Note: the PDK is modified. The flow below ran on IHP SG13G2 with a modified .lib file, in which the cells' delays, pin capacitances and power were randomly rescaled. The results are therefore not those of the original IHP SG13G2. The other PDK files (.lef, .gds, wire RC) are unchanged.

==> src/rtl/softmax_row_buffer.sv <==
// Row staging buffer for the softmax datapath: loads one row, tracks its max, replays it R times.
// Optional last-beat lane masking is enabled with `define SOFTMAX_ROWBUF_MASK_EN.

module softmax_rowbuf_lane #(
  parameter int FP_WIDTH = 32
) (
  input  logic [FP_WIDTH-1:0] val,
  input  logic                mask,
  output logic [FP_WIDTH-1:0] val_o,
  output logic [FP_WIDTH-1:0] key
);
  localparam logic [FP_WIDTH-1:0] NEG_INF  = FP_WIDTH'(32'hFF80_0000);
  localparam logic [FP_WIDTH-1:0] SIGN_BIT = {1'b1, {(FP_WIDTH-1){1'b0}}};

  assign val_o = mask ? NEG_INF : val;
  // Monotone unsigned key: negatives invert, positives get the top bit set.
  assign key   = val[FP_WIDTH-1] ? ~val : (val | SIGN_BIT);
endmodule

module softmax_row_buffer #(
  parameter int DataWidth = 128,
  parameter int FP_WIDTH  = 32,
  parameter int PE_NUM    = DataWidth / FP_WIDTH,
  parameter int MAX_BEATS = 32
) (
  input  logic                 clk_i,
  input  logic                 rst_i,
  input  logic                 ext_start_i,
  input  logic [31:0]          ext_csr_i_0,
  input  logic                 ext_data_i_valid,
  output logic                 ext_data_i_ready,
  input  logic [DataWidth-1:0] ext_data_i_bits,
  output logic                 ext_data_o_valid,
  input  logic                 ext_data_o_ready,
  output logic [DataWidth-1:0] ext_data_o_bits,
  output logic [FP_WIDTH-1:0]  ext_max_o,
  output logic                 ext_last_o,
  output logic                 ext_busy_o,
  output logic                 ext_err_o
);
  localparam int PW = (MAX_BEATS > 1) ? $clog2(MAX_BEATS) : 1;
  localparam logic [15:0] MAX_N = 16'(MAX_BEATS);

  localparam logic [1:0] IDLE  = 2'd0;
  localparam logic [1:0] FILL  = 2'd1;
  localparam logic [1:0] DRAIN = 2'd2;

  logic [1:0]          state;
  logic [PW-1:0]       wr_ptr, rd_ptr, n_last;
  logic [3:0]          pass_cnt, pass_last;
  logic [FP_WIDTH-1:0] run_max, run_key;
  logic                err_q;

  logic [DataWidth-1:0] buffer [MAX_BEATS];

  logic [PE_NUM-1:0][FP_WIDTH-1:0] lanes_in, lanes_w, lanes_key;
  logic [PE_NUM-1:0]               lane_mask;
  logic [FP_WIDTH-1:0]             beat_max, beat_key;

  logic [15:0] len;
  logic [3:0]  reps;
  logic        len_ok, start_ok, in_hs, out_hs, fill, drain;

  assign len      = ext_csr_i_0[15:0];
  assign reps     = ext_csr_i_0[19:16];
  assign len_ok   = (len != 16'd0) && (len <= MAX_N);
  assign start_ok = (state == IDLE) && ext_start_i && len_ok;
  assign fill     = (state == FILL);
  assign drain    = (state == DRAIN);
  assign in_hs    = fill && ext_data_i_valid;
  assign out_hs   = drain && ext_data_o_ready;

`ifdef SOFTMAX_ROWBUF_MASK_EN
  logic [7:0] lanes_q, lanes_raw, lanes_eff;
  logic       unused_csr;

  assign lanes_raw  = {3'b000, ext_csr_i_0[28:24]};
  assign lanes_eff  = (lanes_raw == 8'd0 || lanes_raw > 8'(PE_NUM)) ? 8'(PE_NUM) : lanes_raw;
  assign unused_csr = ^{ext_csr_i_0[31:29], ext_csr_i_0[23:20]};

  always_ff @(posedge clk_i) begin
    if (rst_i)         lanes_q <= 8'(PE_NUM);
    else if (start_ok) lanes_q <= lanes_eff;
  end

  // Only the final beat of the row carries padding lanes.
  always_comb begin
    lane_mask = '0;
    for (int i = 0; i < PE_NUM; i++)
      lane_mask[i] = (wr_ptr == n_last) && (8'(i) >= lanes_q);
  end
`else
  logic unused_csr;
  assign unused_csr = ^{ext_csr_i_0[31:20]};
  assign lane_mask  = '0;
`endif

  assign lanes_in = ext_data_i_bits;

  for (genvar g = 0; g < PE_NUM; g++) begin : g_lane
    softmax_rowbuf_lane #(.FP_WIDTH(FP_WIDTH)) u_lane (
      .val   (lanes_in[g]),
      .mask  (lane_mask[g]),
      .val_o (lanes_w[g]),
      .key   (lanes_key[g])
    );
  end

  // Strict greater-than keeps the lowest lane on ties; lane 0 is never masked.
  always_comb begin
    beat_max = lanes_in[0];
    beat_key = lanes_key[0];
    for (int i = 1; i < PE_NUM; i++) begin
      if (!lane_mask[i] && lanes_key[i] > beat_key) begin
        beat_max = lanes_in[i];
        beat_key = lanes_key[i];
      end
    end
  end

  always_ff @(posedge clk_i) begin
    if (in_hs) buffer[wr_ptr] <= lanes_w;
  end

  always_ff @(posedge clk_i) begin
    if (rst_i) begin
      state     <= IDLE;
      wr_ptr    <= '0;
      rd_ptr    <= '0;
      n_last    <= '0;
      pass_cnt  <= '0;
      pass_last <= '0;
      run_max   <= '0;
      run_key   <= '0;
      err_q     <= 1'b0;
    end else begin
      err_q <= 1'b0;
      case (state)
        IDLE: begin
          if (ext_start_i) begin
            if (len_ok) begin
              n_last    <= PW'(len - 16'd1);
              pass_last <= (reps == 4'd0) ? 4'd0 : reps - 4'd1;
              wr_ptr    <= '0;
              rd_ptr    <= '0;
              pass_cnt  <= '0;
              state     <= FILL;
            end else begin
              err_q <= 1'b1;
            end
          end
        end
        FILL: begin
          if (in_hs) begin
            wr_ptr <= wr_ptr + PW'(1);
            if (wr_ptr == '0 || beat_key > run_key) begin
              run_max <= beat_max;
              run_key <= beat_key;
            end
            if (wr_ptr == n_last) state <= DRAIN;
          end
        end
        DRAIN: begin
          if (out_hs) begin
            if (rd_ptr == n_last) begin
              rd_ptr   <= '0;
              pass_cnt <= pass_cnt + 4'd1;
              if (pass_cnt == pass_last) state <= IDLE;
            end else begin
              rd_ptr <= rd_ptr + PW'(1);
            end
          end
        end
        default: state <= IDLE;
      endcase
    end
  end

  // Outputs are gated so the unreset buffer never leaks out of IDLE/FILL.
  assign ext_data_i_ready = fill;
  assign ext_data_o_valid = drain;
  assign ext_data_o_bits  = drain ? buffer[rd_ptr] : '0;
  assign ext_max_o        = drain ? run_max : '0;
  assign ext_last_o       = drain && (rd_ptr == n_last);
  assign ext_busy_o       = (state != IDLE);
  assign ext_err_o        = err_q;
endmodule

==> config.mk <==
export PLATFORM = ihp-sg13g2
export DESIGN_NAME = softmax_row_buffer
export DESIGN_NICKNAME = d
export VERILOG_FILES = /design/src/rtl/softmax_row_buffer.sv
export SDC_FILE = /design/constraint.sdc
export NUM_CORES = 2
export LEC_CHECK = 0
export BUFFER_PORTS_ARGS = -buffer_cell sg13g2_buf_1
export CAP_MARGIN = 20
export CORE_ASPECT_RATIO = 1.2
export CORE_MARGIN = 20
export CORE_UTILIZATION = 40
export CTS_CLUSTER_SIZE = 5
export DETAILED_ROUTE_END_ITERATION = 8
export GPL_TIMING_DRIVEN = 0
export LIB_FILES = /design/modified/sg13g2_stdcell_typ_1p20V_25C.lib
export PLACE_DENSITY = 0.63
export SYNTH_ARGS = -nofsm -noshare
export SYNTH_HDL_FRONTEND = slang
export SYNTH_SLANG_ARGS = --single-unit
==> constraint.sdc <==
create_clock -name clk_i -period 12.51 [get_ports clk_i]
set_clock_uncertainty 0.05 [all_clocks]
set_input_delay 2.502 -clock clk_i [delete_from_list [all_inputs] [get_ports clk_i]]
set_output_delay 2.502 -clock clk_i [all_outputs]
set_load 0.005 [all_outputs]
==> ihp-sg13g2_excerpts/config.mk <==
# Excerpt of ihp-sg13g2/config.mk
# A value set with ?= is a default, which the design's own settings replace.
export DONT_USE_CELLS += \
sg13g2_lgcp_1 \
sg13g2_sighold \
sg13g2_slgcp_1 \
sg13g2_dfrbp_2
export MIN_ROUTING_LAYER    ?= Metal2
export MAX_ROUTING_LAYER    ?= Metal5
==> ihp-sg13g2_excerpts/tech.lef <==
# Excerpt of ihp-sg13g2/lef/sg13g2_tech.lef
LAYER Metal2
  TYPE ROUTING ;
  DIRECTION VERTICAL ;
  PITCH 0.48 ;
  WIDTH 0.20 ;
END Metal2
LAYER Metal3
  TYPE ROUTING ;
  DIRECTION HORIZONTAL ;
  PITCH 0.42 ;
  WIDTH 0.20 ;
END Metal3
LAYER Metal4
  TYPE ROUTING ;
  DIRECTION VERTICAL ;
  PITCH 0.48 ;
  WIDTH 0.20 ;
END Metal4
LAYER Metal5
  TYPE ROUTING ;
  DIRECTION HORIZONTAL ;
  PITCH 0.42 ;
  WIDTH 0.20 ;
END Metal5
# Excerpt of ihp-sg13g2/lef/sg13g2_stdcell.lef
SITE CoreSite
  CLASS CORE ;
  SIZE 0.48 BY 3.78 ;
END CoreSite
==> ihp-sg13g2_excerpts/setRC.tcl <==
# Excerpt of ihp-sg13g2/setRC.tcl
# Resistance in kohm and capacitance in pF, per um of wire. Final timing uses extracted values instead.
set_layer_rc -layer Metal2 -resistance 2.53519E-03 -capacitance 1.69121E-04
set_layer_rc -layer Metal3 -resistance 1.54329E-03 -capacitance 1.82832E-04
set_layer_rc -layer Metal4 -resistance 6.31424E-04 -capacitance 1.66454E-04
set_layer_rc -layer Metal5 -resistance 6.84051E-04 -capacitance 8.57431E-05
set_wire_rc -signal -resistance 2.07259E-03 -capacitance 1.73072E-04
set_wire_rc -clock -resistance 2.48603E-03 -capacitance 1.44812E-04
==> ihp-sg13g2_excerpts/modified/cells.lib <==
/* modified .lib (not the original values) */
/* Excerpt of the modified library that the flow read. It holds, for a selection of cell families,
   the type with the most total area after synthesis. It also covers part of the worst setup path
   after synthesis. Delay tables are given for some arcs of that path, cut to the rows and columns
   near its slews and loads. Where several tables fit an arc's edges, the slowest sets its delay;
   tables that set no delay on this path are left out. Further tables are examples, with their first
   few index points only. Everything else is left out. */
/* /design/modified/sg13g2_stdcell_typ_1p20V_25C.lib (modified) */
library (sg13g2_stdcell_typ_1p20V_25C) {
  delay_model : table_lookup;
  capacitive_load_unit (1,pf);
  leakage_power_unit : "1pW";
  time_unit : "1ns";
  voltage_unit : "1V";
  input_threshold_pct_fall : 50;
  input_threshold_pct_rise : 50;
  nom_voltage : 1.2;
  output_threshold_pct_fall : 50;
  output_threshold_pct_rise : 50;
  slew_lower_threshold_pct_fall : 20;
  slew_lower_threshold_pct_rise : 20;
  slew_upper_threshold_pct_fall : 80;
  slew_upper_threshold_pct_rise : 80;
  power_lut_template (POWER_7x7ds1) {
    variable_1 : input_transition_time;
    variable_2 : total_output_net_capacitance;
  }
  lu_table_template (TIMING_DELAY_7x7ds1) {
    variable_1 : input_net_transition;
    variable_2 : total_output_net_capacitance;
  }
  power_lut_template (passive_POWER_7x1ds1) {
    variable_1 : input_transition_time;
  }
  cell (sg13g2_a21oi_1) {
    area : 9.072;
    cell_leakage_power : 139.662;
    pin (Y) {
      direction : "output";
      function : "!((A1*A2)+B1)";
    }
    pin (A1) {
      direction : "input";
      capacitance : 0.00343587;
    }
    pin (A2) {
      direction : "input";
      capacitance : 0.00347642;
    }
    pin (B1) {
      direction : "input";
      capacitance : 0.00328125;
    }
  }
  cell (sg13g2_a221oi_1) {
    area : 14.5152;
    pin (Y) {
      direction : "output";
      function : "!((A1*A2)+(B1*B2)+C1)";
      timing () {
        related_pin : "B1";
        timing_sense : negative_unate;
        timing_type : combinational;
        when : "(A1 * !A2 * B2 * !C1)";
        cell_fall (TIMING_DELAY_7x7ds1) {
          index_1 ("0.0186, 0.0966");
          index_2 ("0.001, 0.0234");
          values ( \
            "0.0653491, 0.200976", \
            "0.110446, 0.2615" \
          );
        }
      }
    }
    pin (A1) {
      direction : "input";
      capacitance : 0.00338187;
    }
    pin (A2) {
      direction : "input";
      capacitance : 0.00342282;
    }
    pin (B1) {
      direction : "input";
      capacitance : 0.00333396;
    }
    pin (B2) {
      direction : "input";
      capacitance : 0.00344347;
    }
    pin (C1) {
      direction : "input";
      capacitance : 0.00325573;
    }
  }
  cell (sg13g2_and2_1) {
    area : 9.072;
    cell_leakage_power : 149.995;
    pin (X) {
      direction : "output";
      function : "(A*B)";
      timing () {
        related_pin : "B";
        timing_sense : positive_unate;
        timing_type : combinational;
        cell_fall (TIMING_DELAY_7x7ds1) {
          index_1 ("0.0186, 0.0966");
          index_2 ("0.001, 0.0234");
          values ( \
            "0.0731193, 0.140378", \
            "0.115865, 0.18447" \
          );
        }
      }
    }
    pin (A) {
      direction : "input";
      capacitance : 0.00246628;
    }
    pin (B) {
      direction : "input";
      capacitance : 0.00246004;
    }
  }
  cell (sg13g2_buf_1) {
    area : 7.2576;
    cell_leakage_power : 198.571;
    pin (X) {
      direction : "output";
      function : "A";
      internal_power () {
        related_pin : "A";
        rise_power (POWER_7x7ds1) {
          index_1 ("0.0186, 0.0966");
          index_2 ("0.001, 0.0234");
          values ( \
            "0.00525727, 0.00563447", \
            "0.00500761, 0.00531678" \
          );
        }
      }
    }
    pin (A) {
      direction : "input";
      capacitance : 0.00248973;
    }
  }
  cell (sg13g2_buf_4) {
    area : 14.5152;
    pin (X) {
      direction : "output";
      function : "A";
      timing () {
        related_pin : "A";
        timing_sense : positive_unate;
        timing_type : combinational;
        cell_rise (TIMING_DELAY_7x7ds1) {
          index_1 ("0.0186, 0.0966");
          index_2 ("0.001, 0.0936");
          values ( \
            "0.111254, 0.229961", \
            "0.176722, 0.297286" \
          );
        }
      }
    }
    pin (A) {
      direction : "input";
      capacitance : 0.00407237;
    }
  }
  cell (sg13g2_dfrbpq_1) {
    area : 48.9888;
    cell_leakage_power : 949.56;
    pin (Q) {
      direction : "output";
      function : "IQ";
      timing () {
        related_pin : "CLK";
        timing_sense : non_unate;
        timing_type : rising_edge;
        cell_rise (TIMING_DELAY_7x7ds1) {
          index_1 ("0.0186, 0.0966, 0.174");
          index_2 ("0.001, 0.0234");
          values ( \
            "0.204769, 0.290238", \
            "0.253987, 0.34021", \
            "0.287613, 0.373677" \
          );
        }
      }
    }
    pin (CLK) {
      direction : "input";
      capacitance : 0.00218805;
      internal_power () {
        rise_power (passive_POWER_7x1ds1) {
          index_1 ("0.0186, 0.0966");
          values ( \
            "0.00894791, 0.00863501" \
          );
        }
      }
    }
    pin (D) {
      direction : "input";
      capacitance : 0.0011215;
    }
    pin (RESET_B) {
      direction : "input";
      capacitance : 0.00401846;
    }
    ff (IQ,IQN) {
      clear : "RESET_B'";
      clocked_on : "CLK";
      next_state : "D";
    }
  }
  cell (sg13g2_inv_1) {
    area : 5.4432;
    cell_leakage_power : 75.6038;
    pin (Y) {
      direction : "output";
      function : "!(A)";
      timing () {
        related_pin : "A";
        timing_sense : negative_unate;
        timing_type : combinational;
        cell_rise (TIMING_DELAY_7x7ds1) {
          index_1 ("0.0186, 0.0966, 0.174");
          index_2 ("0.001, 0.0234, 0.039");
          values ( \
            "0.0298188, 0.123101, 0.185799", \
            "0.0577584, 0.1847, 0.249896", \
            "0.071716, 0.233493, 0.306294" \
          );
        }
      }
    }
    pin (A) {
      direction : "input";
      capacitance : 0.00249468;
    }
  }
  cell (sg13g2_mux2_1) {
    area : 18.144;
    cell_leakage_power : 426.166;
    pin (X) {
      direction : "output";
      function : "(!S*A0)+(S*A1)";
      timing () {
        related_pin : "S";
        timing_sense : positive_unate;
        timing_type : combinational;
        when : "(!A0 * A1)";
        cell_fall (TIMING_DELAY_7x7ds1) {
          index_1 ("0.0186, 0.0966");
          index_2 ("0.001, 0.0234, 0.039");
          values ( \
            "0.094161, 0.15147, 0.182862", \
            "0.120686, 0.178193, 0.209908" \
          );
        }
      }
      timing () {
        related_pin : "S";
        timing_sense : negative_unate;
        timing_type : combinational;
        when : "(A0 * !A1)";
        cell_fall (TIMING_DELAY_7x7ds1) {
          index_1 ("0.0186, 0.0966");
          index_2 ("0.001, 0.0234");
          values ( \
            "0.120588, 0.178075", \
            "0.149633, 0.207057" \
          );
        }
      }
      internal_power () {
        related_pin : "S";
        rise_power (POWER_7x7ds1) {
          index_1 ("0.0186, 0.0966");
          index_2 ("0.001, 0.0234, 0.039");
          values ( \
            "0.0130705, 0.0136186, 0.0136582", \
            "0.012939, 0.0134593, 0.0135434" \
          );
        }
      }
    }
    pin (A0) {
      direction : "input";
      capacitance : 0.00264152;
    }
    pin (A1) {
      direction : "input";
      capacitance : 0.00274038;
    }
    pin (S) {
      direction : "input";
      capacitance : 0.00479779;
    }
  }
  cell (sg13g2_nand2_1) {
    area : 7.2576;
    cell_leakage_power : 142.992;
    pin (Y) {
      direction : "output";
      function : "!(A*B)";
    }
    pin (A) {
      direction : "input";
      capacitance : 0.00277049;
    }
    pin (B) {
      direction : "input";
      capacitance : 0.002859;
    }
  }
  cell (sg13g2_nand3_1) {
    area : 9.072;
    pin (Y) {
      direction : "output";
      function : "!(A*B*C)";
      timing () {
        related_pin : "A";
        timing_sense : negative_unate;
        timing_type : combinational;
        cell_fall (TIMING_DELAY_7x7ds1) {
          index_1 ("0.0186, 0.0966");
          index_2 ("0.001, 0.0234");
          values ( \
            "0.0448082, 0.183848", \
            "0.070809, 0.221423" \
          );
        }
      }
    }
    pin (A) {
      direction : "input";
      capacitance : 0.00276458;
    }
    pin (B) {
      direction : "input";
      capacitance : 0.00288911;
    }
    pin (C) {
      direction : "input";
      capacitance : 0.00286;
    }
  }
  cell (sg13g2_nor2_1) {
    area : 7.2576;
    cell_leakage_power : 126.873;
    pin (Y) {
      direction : "output";
      function : "!(A+B)";
      timing () {
        related_pin : "B";
        timing_sense : negative_unate;
        timing_type : combinational;
        cell_rise (TIMING_DELAY_7x7ds1) {
          index_1 ("0.0186, 0.0966");
          index_2 ("0.001, 0.0234");
          values ( \
            "0.0489123, 0.23168", \
            "0.0804793, 0.280399" \
          );
        }
      }
    }
    pin (A) {
      direction : "input";
      capacitance : 0.00243254;
    }
    pin (B) {
      direction : "input";
      capacitance : 0.00233525;
    }
  }
  cell (sg13g2_o21ai_1) {
    area : 9.072;
    cell_leakage_power : 188.694;
    pin (Y) {
      direction : "output";
      function : "!((A1+A2)*B1)";
      timing () {
        related_pin : "A2";
        timing_sense : negative_unate;
        timing_type : combinational;
        cell_rise (TIMING_DELAY_7x7ds1) {
          index_1 ("0.0186, 0.0966");
          index_2 ("0.001, 0.0234");
          values ( \
            "0.0666715, 0.246655", \
            "0.100203, 0.287271" \
          );
        }
      }
    }
    pin (A1) {
      direction : "input";
      capacitance : 0.00256238;
    }
    pin (A2) {
      direction : "input";
      capacitance : 0.00253886;
    }
    pin (B1) {
      direction : "input";
      capacitance : 0.00243932;
    }
  }
  cell (sg13g2_or2_1) {
    area : 9.072;
    cell_leakage_power : 221.747;
    pin (X) {
      direction : "output";
      function : "(A+B)";
    }
    pin (A) {
      direction : "input";
      capacitance : 0.00214781;
    }
    pin (B) {
      direction : "input";
      capacitance : 0.00199849;
    }
  }
  cell (sg13g2_or4_1) {
    area : 14.5152;
    pin (X) {
      direction : "output";
      function : "(A+B+C+D)";
      timing () {
        related_pin : "B";
        timing_sense : positive_unate;
        timing_type : combinational;
        cell_fall (TIMING_DELAY_7x7ds1) {
          index_1 ("0.0966, 0.174");
          index_2 ("0.001, 0.0234");
          values ( \
            "0.311777, 0.442412", \
            "0.341485, 0.473035" \
          );
        }
      }
    }
    pin (A) {
      direction : "input";
      capacitance : 0.00225143;
    }
    pin (B) {
      direction : "input";
      capacitance : 0.00217252;
    }
    pin (C) {
      direction : "input";
      capacitance : 0.00214402;
    }
    pin (D) {
      direction : "input";
      capacitance : 0.00207259;
    }
  }
  cell (sg13g2_tiehi) {
    area : 7.2576;
    cell_leakage_power : 90.5831;
    pin (L_HI) {
      direction : "output";
      function : "1";
    }
  }
  cell (sg13g2_xnor2_1) {
    area : 14.5152;
    cell_leakage_power : 239.563;
    pin (Y) {
      direction : "output";
      function : "!(A^B)";
      timing () {
        related_pin : "A";
        timing_sense : non_unate;
        timing_type : combinational;
        cell_rise (TIMING_DELAY_7x7ds1) {
          index_1 ("0.0186, 0.0966");
          index_2 ("0.001, 0.0234");
          values ( \
            "0.0478686, 0.164045", \
            "0.0721053, 0.192353" \
          );
        }
      }
    }
    pin (A) {
      direction : "input";
      capacitance : 0.00455365;
    }
    pin (B) {
      direction : "input";
      capacitance : 0.00412153;
    }
  }
}
Results with the modified .lib:
# --- After elaboration in Yosys (flattened, before gate mapping) ---
# Memory sizes are Yosys's and may differ from the RTL's. A register that Yosys moved wholly into a read port is not among the register bits.
# Cells that the tools add are included.
totals:
  ff_bits: 90
  latchBits: 0
  mem_bits_rw: 4096
  rom_bits: 0
  out_inout_bits: 165
  elab_cells: 95
  mem_count: 1
memory_table:
  columns: ["name", "depth", "width", "rd", "rd_clocked_by_memory_dff", "wr", "line", "source"]
  rows:
  - ["buffer", 32, 128, 1, 1, 1, "54", "logic [DataWidth-1:0] buffer [MAX_BEATS];"]
classes:
  add_sub_neg: 5
  n_mul: 0
  div_mod_pow: 0
  order_cmp: 5
  eq_ne: 12
  n_shift: 0
  muxes: 38
  bitwise_logic: 6
  n_reduce_logical: 19
op_table:
  columns: ["op", "count"]
  rows:
  - ["2-to-1 mux 32 bit", 11]
  - ["greater-than comparator 32 bit", 4]
  - ["2-to-1 mux 128 bit", 1]
  - ["inverter 32 bit", 4]
  - ["2-to-1 mux 5 bit", 7]
  - ["2-to-1 mux 4 bit", 5]
  - ["one-hot mux 5 bit (2 select lines)", 2]
  - ["less-or-equal comparator 16 x 6 -> 1 bit (second input constant)", 1]
  - ["nonzero test 16 bit", 1]
  - ["2-to-1 mux 2 bit", 7]
  - ["adder 5 x 1 -> 5 bit (second input constant)", 2]
  - ["== test 5 bit", 2]
  - ["!= test 2 bit (second input constant)", 4]
  - ["one-hot mux 4 bit (2 select lines)", 1]
  - ["AND reduction 4 bit", 2]
  - ["AND reduction 7 bit", 1]
  - ["!= test 2 x 1 -> 1 bit (second input constant)", 3]
  - ["one-hot mux 2 bit (3 select lines)", 1]
  - ["AND reduction 3 bit", 2]
  - ["nonzero test 2 bit", 3]
  - ["zero test 5 bit", 1]
  - ["AND reduction 5 bit", 1]
  - ["subtractor 5 x 1 -> 5 bit (second input constant)", 1]
  - ["adder 4 x 1 -> 4 bit (second input constant)", 1]
  - ["other kinds (11)", 17]

# --- Depth between registers and ports, before layout ---
logic_depth:
  word_depth: 11
  ltp_mapped: 45

# --- Cells and area by module ---
# From an unflattened synthesis, not the netlist that was laid out.
hier_totals:
  cells_unflattened: 13645
  hier_area_um2: 366636.0
by_module_without_submodules:
  columns: ["module", "n_inst", "cells_per_inst", "area_per_inst_um2", "seq_area_each_um2"]
  rows:
  - ["softmax_row_buffer", 1, 13361, 362789.5, 205312.1]
  - ["softmax_rowbuf_lane", 4, 71, 961.6, 0.0]

# --- Worst setup path after synthesis ---
# Ideal clock, no wire load.
synth_path:
  kind: "in2reg"
  start: "input ext_data_i_bits[24]"
  end: "register run_key[29]"
  arrival_ns: 9.399
  setup_slack_ns: 2.893
  cell_stages: 44
  path_buffers: 16
  path_cell_list: "buf_8 > buf_8 > and2_1 > a221oi_1 > a21o_1 > a22oi_1 > a221oi_1 > buf_8 > and3_2 > buf_4 > nand3_1 > buf_4 > buf_8 > nand2_2 > buf_4 > mux2_1 > a221oi_1 > and4_1 > [8 not listed] > o21ai_1 > and4_1 > and4_1 > a221oi_1 > buf_8 > buf_16 > mux2_1 > a221oi_1 > nand4_1 > or4_1 > o21ai_1 > a221oi_1 > a221oi_1 > buf_8 > buf_16 > buf_16 > mux2_1 > nor2_1"
synth_via:
  elab_chain_len: 11
synth_rtl:
  columns: ["item", "line", "source"]
  rows:
  - ["start, declared", "32", "input logic [DataWidth-1:0] ext_data_i_bits,"]
  - ["inverter 32 bit", "17", "assign key = val[FP_WIDTH-1] ? ~val : (val | SIGN_BIT);"]
  - ["2-to-1 mux 32 bit *", "17", null]
  - ["greater-than comparator 32 bit", "114", "if (!lane_mask[i] && lanes_key[i] > beat_key) begin"]
  - ["2-to-1 mux 32 bit *", "114", null]
  - ["greater-than comparator 32 bit", "114", null]
  - ["2-to-1 mux 32 bit *", "114", null]
  - ["greater-than comparator 32 bit", "114", null]
  - ["2-to-1 mux 32 bit *", "114", null]
  - ["greater-than comparator 32 bit", "156", "if (wr_ptr == '0 || beat_key > run_key) begin"]
  - ["logical OR 1 bit", "156", null]
  - ["AND reduction 3 bit (no source line)", null, null]
  - ["end signal, assigned", "158", "run_key <= beat_key;"]
  - ["end, declared", "51", "logic [FP_WIDTH-1:0] run_max, run_key;"]
# Every way passes the cells marked *; elsewhere a longest branch is shown, timed or not.
# A chain may end at the register's enable or synchronous reset.

# --- Final worst setup path ---
layout_path:
  start: "input ext_data_i_bits[44]"
  end: "register run_max[29]"
layout_via:
  elab_chain_len: 11
layout_rtl:
  columns: ["item", "line", "source"]
  rows:
  - ["inverter 32 bit", "17", null]
  - ["2-to-1 mux 32 bit *", "17", null]
  - ["greater-than comparator 32 bit", "114", null]
  - ["2-to-1 mux 32 bit", "114", null]
  - ["greater-than comparator 32 bit", "114", null]
  - ["2-to-1 mux 32 bit", "114", null]
  - ["greater-than comparator 32 bit", "114", null]
  - ["2-to-1 mux 32 bit", "114", null]
  - ["greater-than comparator 32 bit", "156", null]
  - ["logical OR 1 bit", "156", null]
  - ["AND reduction 3 bit (no source line)", null, null]
  - ["end signal, assigned", "157", "run_max <= beat_max;"]
  - ["end, declared", "51", null]
# Marked as above.

# --- Use of the excerpt's cells after synthesis ---
synth_cells_by_type:
  columns: ["lib_cell", "count", "area_um2"]
  rows:
  - ["dfrbpq_1", 4191, 205312.1]
  - ["mux2_1", 4100, 74390.4]
  - ["buf_1", 1491, 10821.1]
  - ["nand2_1", 464, 3367.5]
  - ["o21ai_1", 363, 3293.1]
  - ["a21oi_1", 330, 2993.8]
  - ["xnor2_1", 153, 2220.8]
  - ["nor2_1", 271, 1966.8]
  - ["a221oi_1", 83, 1204.8]
  - ["buf_4", 48, 696.7]
  - ["and2_1", 74, 671.3]
  - ["nand3_1", 58, 526.2]
  - ["inv_1", 82, 446.3]
  - ["or2_1", 37, 335.7]
  - ["or4_1", 12, 174.2]
  - ["tiehi", 1, 7.3]
  - ["types not in the excerpt (23)", 2161, 58717.2]
  - ["all cells", 13919, 367145.2]

# --- Cell delays on the worst setup path before layout ---
# Ideal clock, no wire load.
synth_path_start:
  kind: "in2reg"
  input_arrival_ns: 2.5020
synth_path_arcs:
  columns: ["lib_cell", "pins", "edges", "in_slew_ns", "output_load_pF", "cell_delay_ns", "t_out_ns"]
  rows:
  - ["buf_8", "A->X", "fall->fall", 0.0000, 0.0165, 0.0936, 2.5956]
  - ["buf_8", "A->X", "fall->fall", 0.0333, 0.0295, 0.1257, 2.7213]
  - ["and2_1", "B->X", "fall->fall", 0.0425, 0.0033, 0.0933, 2.8146]
  - ["a221oi_1", "B1->Y", "fall->rise", 0.0271, 0.0031, 0.1672, 2.9818]
  - ["a21o_1", "B1->X", "rise->rise", 0.1560, 0.0035, 0.1588, 3.1407]
  - ["a22oi_1", "A1->Y", "rise->fall", 0.0476, 0.0034, 0.0954, 3.2361]
  - ["a221oi_1", "B2->Y", "fall->rise", 0.0802, 0.0096, 0.2962, 3.5323]
  - ["buf_8", "A->X", "rise->rise", 0.2706, 0.0324, 0.2412, 3.7736]
  - ["and3_2", "A->X", "rise->rise", 0.0640, 0.0042, 0.1648, 3.9384]
  - ["buf_4", "A->X", "rise->rise", 0.0438, 0.0245, 0.1628, 4.1011]
  - ["nand3_1", "A->Y", "rise->fall", 0.0665, 0.0039, 0.0797, 4.1808]
  - ["buf_4", "A->X", "fall->fall", 0.0661, 0.0241, 0.1591, 4.3399]
  - ["[20 not listed]", null, null, null, null, null, null]
  - ["mux2_1", "S->X", "fall->fall", 0.0377, 0.0057, 0.1126, 7.4584]
  - ["a221oi_1", "C1->Y", "fall->rise", 0.0379, 0.0062, 0.1527, 7.6111]
  - ["nand4_1", "A->Y", "rise->fall", 0.2104, 0.0068, 0.1652, 7.7764]
  - ["or4_1", "B->X", "fall->fall", 0.1408, 0.0024, 0.3369, 8.1133]
  - ["o21ai_1", "A2->Y", "fall->rise", 0.0612, 0.0033, 0.1040, 8.2173]
  - ["a221oi_1", "B1->Y", "rise->fall", 0.0860, 0.0034, 0.1201, 8.3374]
  - ["a221oi_1", "B2->Y", "fall->rise", 0.1398, 0.0096, 0.3237, 8.6612]
  - ["buf_8", "A->X", "rise->rise", 0.2763, 0.0403, 0.2486, 8.9098]
  - ["buf_16", "A->X", "rise->rise", 0.0697, 0.1262, 0.1659, 9.0757]
  - ["buf_16", "A->X", "rise->rise", 0.0734, 0.0299, 0.1384, 9.2142]
  - ["mux2_1", "S->X", "rise->fall", 0.0376, 0.0023, 0.1309, 9.3451]
  - ["nor2_1", "B->Y", "fall->rise", 0.0295, 0.0011, 0.0543, 9.3994]
synth_capture:
  arrival_ns: 9.3994
  required_ns: 12.2923
  setup_slack_ns: 2.8930

Results with the modified .lib:
==> impl_metrics.ini <==
[clock_tree]
hold_buffers = 0
clkSlewWorstSetupHoldPaths_ps = 40
cts_max_level = 7
cts_made_buffers = 1036
cts_buffer_depth = 5
cts_tree = done
clk_latency_ps = 1060
cts_num_sinks = 4191
clock-root-buffer = buf_16

[sta]
drv_fanout = 19
fin_ws_ps = -259.8
hold_slack_ps = 308.1
setup_viol = 58
final.period_utilization_pct = 102.1
slew_headroom_pct = 33.53
worst_pin_slew_ps = 1667
max_freq_ghz = 0.07831
slew_viol_final = 0
finalCriticalPeriod_ps = 12770
hold_viol_final = 0

[routing]
route.vias.total = 142700
viasPerCell = 6.842
drtPass1Iterations = 5
drc = 0
routed_wl_um = 1211000
drtIter0Drc = 13290
postRouteAntennaNets = 0
wl_per_cell_um = 58.09

[worst_setup_path]
path_buf_inv = 22
crit_family = buffers and inverters
timing.rr.start = state[0]$_SDFFE_PP0P_
worst-path-stages = 48
critical_path.max_fanout = 8
startpoint_type = input port
cp.arrival_ps = 13580
startpoint = ext_data_i_bits[44]
path_class = in -> reg
cp.required_ps = 13320
slowest_delay_ps = 400
cp_slowest_cell = a221oi_1
r2r_cells = 14
cp-end-kind = flop

[cells_and_area]
most-common-layout-cells = 4,191 x dfrbpq_1, 4,191 x tiehi, 4,100 x mux2_1
layout.nets = 20860
n_fill_cell = 47340
drive_gt1_share_pct = 6.887
areaGrowthSynthToFinish_pct = 25.30

[global_routing]
antenna_found_initial = 147
grt_pass1_vias = 141000
grt_util_all_layers_pct = 15.08
grt_max_degree = 17
grt.overflow.total = 0
grt_pass1_wl_um = 1563000

[synth]
yosysSeqAreaShare_pct = 55.92
syn_avg_cell_area_um2 = 26.38
yosys_warnings = 1
synth_cells = 13920
synth_area_um2 = 367100
synth_cell_types = 39
synth_top_flop_cell = dfrbpq_1
synth_seq_cells = 4191

[power_and_ir_drop]
power.density_nw_per_um2 = 71.55
irDropWorstVdd_uv = 2617
leakagePower_uw = 50.57

[floorplanning]
initial_utilization_pct = 40.26
fp.dieH_um = 1089
io_pins = 330
coreArea_um2 = 911900
die-area_um2 = 996400
taps = 0
num_rows = 276
die_x_um = 914.6

[outcome]
status = finished with violations
violations = max-fanout violations, negative setup slack

[placement]
io_buffers = 191
detailed_place_hpwl_um = 964700
dp_slack_ps = -5326
gp_congestion = 0.5818

[hold_path]
min_path_type = reg -> reg
min_path_cells = 2
min-delay-start = buffer[16][94]$_DFFE_PP_

[job]
max-cap-violations = 0
power breakdown:
| part | total, uW | internal (uW) | switching [uW] |
|---|---|---|---|
| combinational | 1480 | 510 | 970 |
| sequential | 14700 | 14700 | 0.789 |
| clock | 16800 | 11600 | 5150 |
| total | 32900 | 26700 | 6120 |
timing repair:
action / 4_1_cts / 5_1_grt
pin swaps: 7 / 14
resized for setup: 77 / 37
endpoints found under the setup margin: 64 / 64
setup buffers: 2 / 3
per-layer routing:
metal / vias up / track usage, % / wire length (um)
Metal1: 65330 / - / -
Metal4: 732 / 2.926 / 103500
Metal5: - / 0.5690 / 15780
Metal3: 6705 / 24.35 / 533600
Metal2: 69890 / 33.45 / 558300
worst min-delay path, cell delays in order, from the launching register on:
cell and delay, ps:
dfrbpq_1 230, nand2_1 40, o21ai_1 40
logic make-up (layout without fill, tap and decap cells):
kind of cell	Yosys count	after routing	share of synthesized area [%]
muxes	5368	5368	33.42
DFF	4191	4191	55.92
buffers and inverters	1768	4407	3.866
and+or+nand+nor	1446	1446	3.367
AOI/OAI and AO/OA	875	875	2.355
xor gates and xnor gates	270	270	1.067
other	1	4292	0.001977
cell type report:
cell class | instances | area [um^2] | share of cell area (%)
Buffer | 1679 | 13740 | 2.986
Tie cell | 4191 | 30420 | 6.612
Sequential cell | 4191 | 205300 | 44.63
Clock buffer | 1094 | 49590 | 10.78
Inverter | 88 | 513.5 | 0.1116
Timing Repair Buffer | 1545 | 12250 | 2.663
Clock inverter | 1 | 7.258 | 0.001578
Antenna cell | 101 | 549.8 | 0.1195
Multi-Input combinational cell | 7959 | 147700 | 32.10
path summary, 6_finish.rpt:
check / slack, ps / to
hold reg to reg: 310 / buffer[16][94]$_DFFE_PP_
setup reg to reg: 5780 / buffer[0][126]$_DFFE_PP_
setup / recovery: -260 / run_max[29]$_SDFFE_PP0P_
hold / removal: 310 / buffer[16][94]$_DFFE_PP_
registers in the layout (all words and copies together) (netlist names), 2 cells and up, named ones only:
register and count:
state 2, run_max 32, run_key 32, rd_ptr 5
pass_last 4, pass_cnt 4, buffer 4096, n_last 5
wr_ptr 5
cell usage after synthesis (3+ instances only):
library cell	n	area share, %
a21o_1	36	0.12
a21oi_1	330	0.82
a21oi_2	4	0.016
a221oi_1	83	0.33
a22oi_1	59	0.17
and2_1	74	0.18
and3_1	8	0.028
and4_1	21	0.083
buf_1	1491	2.9
buf_16	13	0.16
buf_2	98	0.24
buf_4	48	0.19
buf_8	30	0.19
dfrbpq_1	4191	56
inv_1	82	0.12
inv_2	6	0.012
mux2_1	4100	20
mux4_1	1268	13
nand2_1	464	0.92
nand2_2	3	0.0089
nand2b_1	236	0.58
nand3_1	58	0.14
nand3b_1	14	0.048
nand4_1	58	0.17
nor2_1	271	0.54
nor2_2	3	0.0089
nor2b_1	66	0.16
nor3_1	80	0.20
nor3_2	5	0.022
nor4_1	16	0.047
nor4_2	7	0.042
o21ai_1	363	0.90
or2_1	37	0.091
or3_1	12	0.042
or4_1	12	0.047
xnor2_1	153	0.60
xor2_1	117	0.46
per-stage QoR:
step	total power (uW)	setup TNS [ps]	util (%)	instances	instance area (um^2)
6_report	32920	-9802	50.45	20850	460000
5_1_grt	33420	-81.76	50.40	20760	459600
4_1_cts	32680	0	50.37	20740	459300
3_5_place_dp	16200	-326330	44.90	19650	409400
3_3_place_gp	16100	0	43.75	18300	398900
2_1_floorplan	15720	0	-	18110	397600
Power figures use the tool's default switching activity.
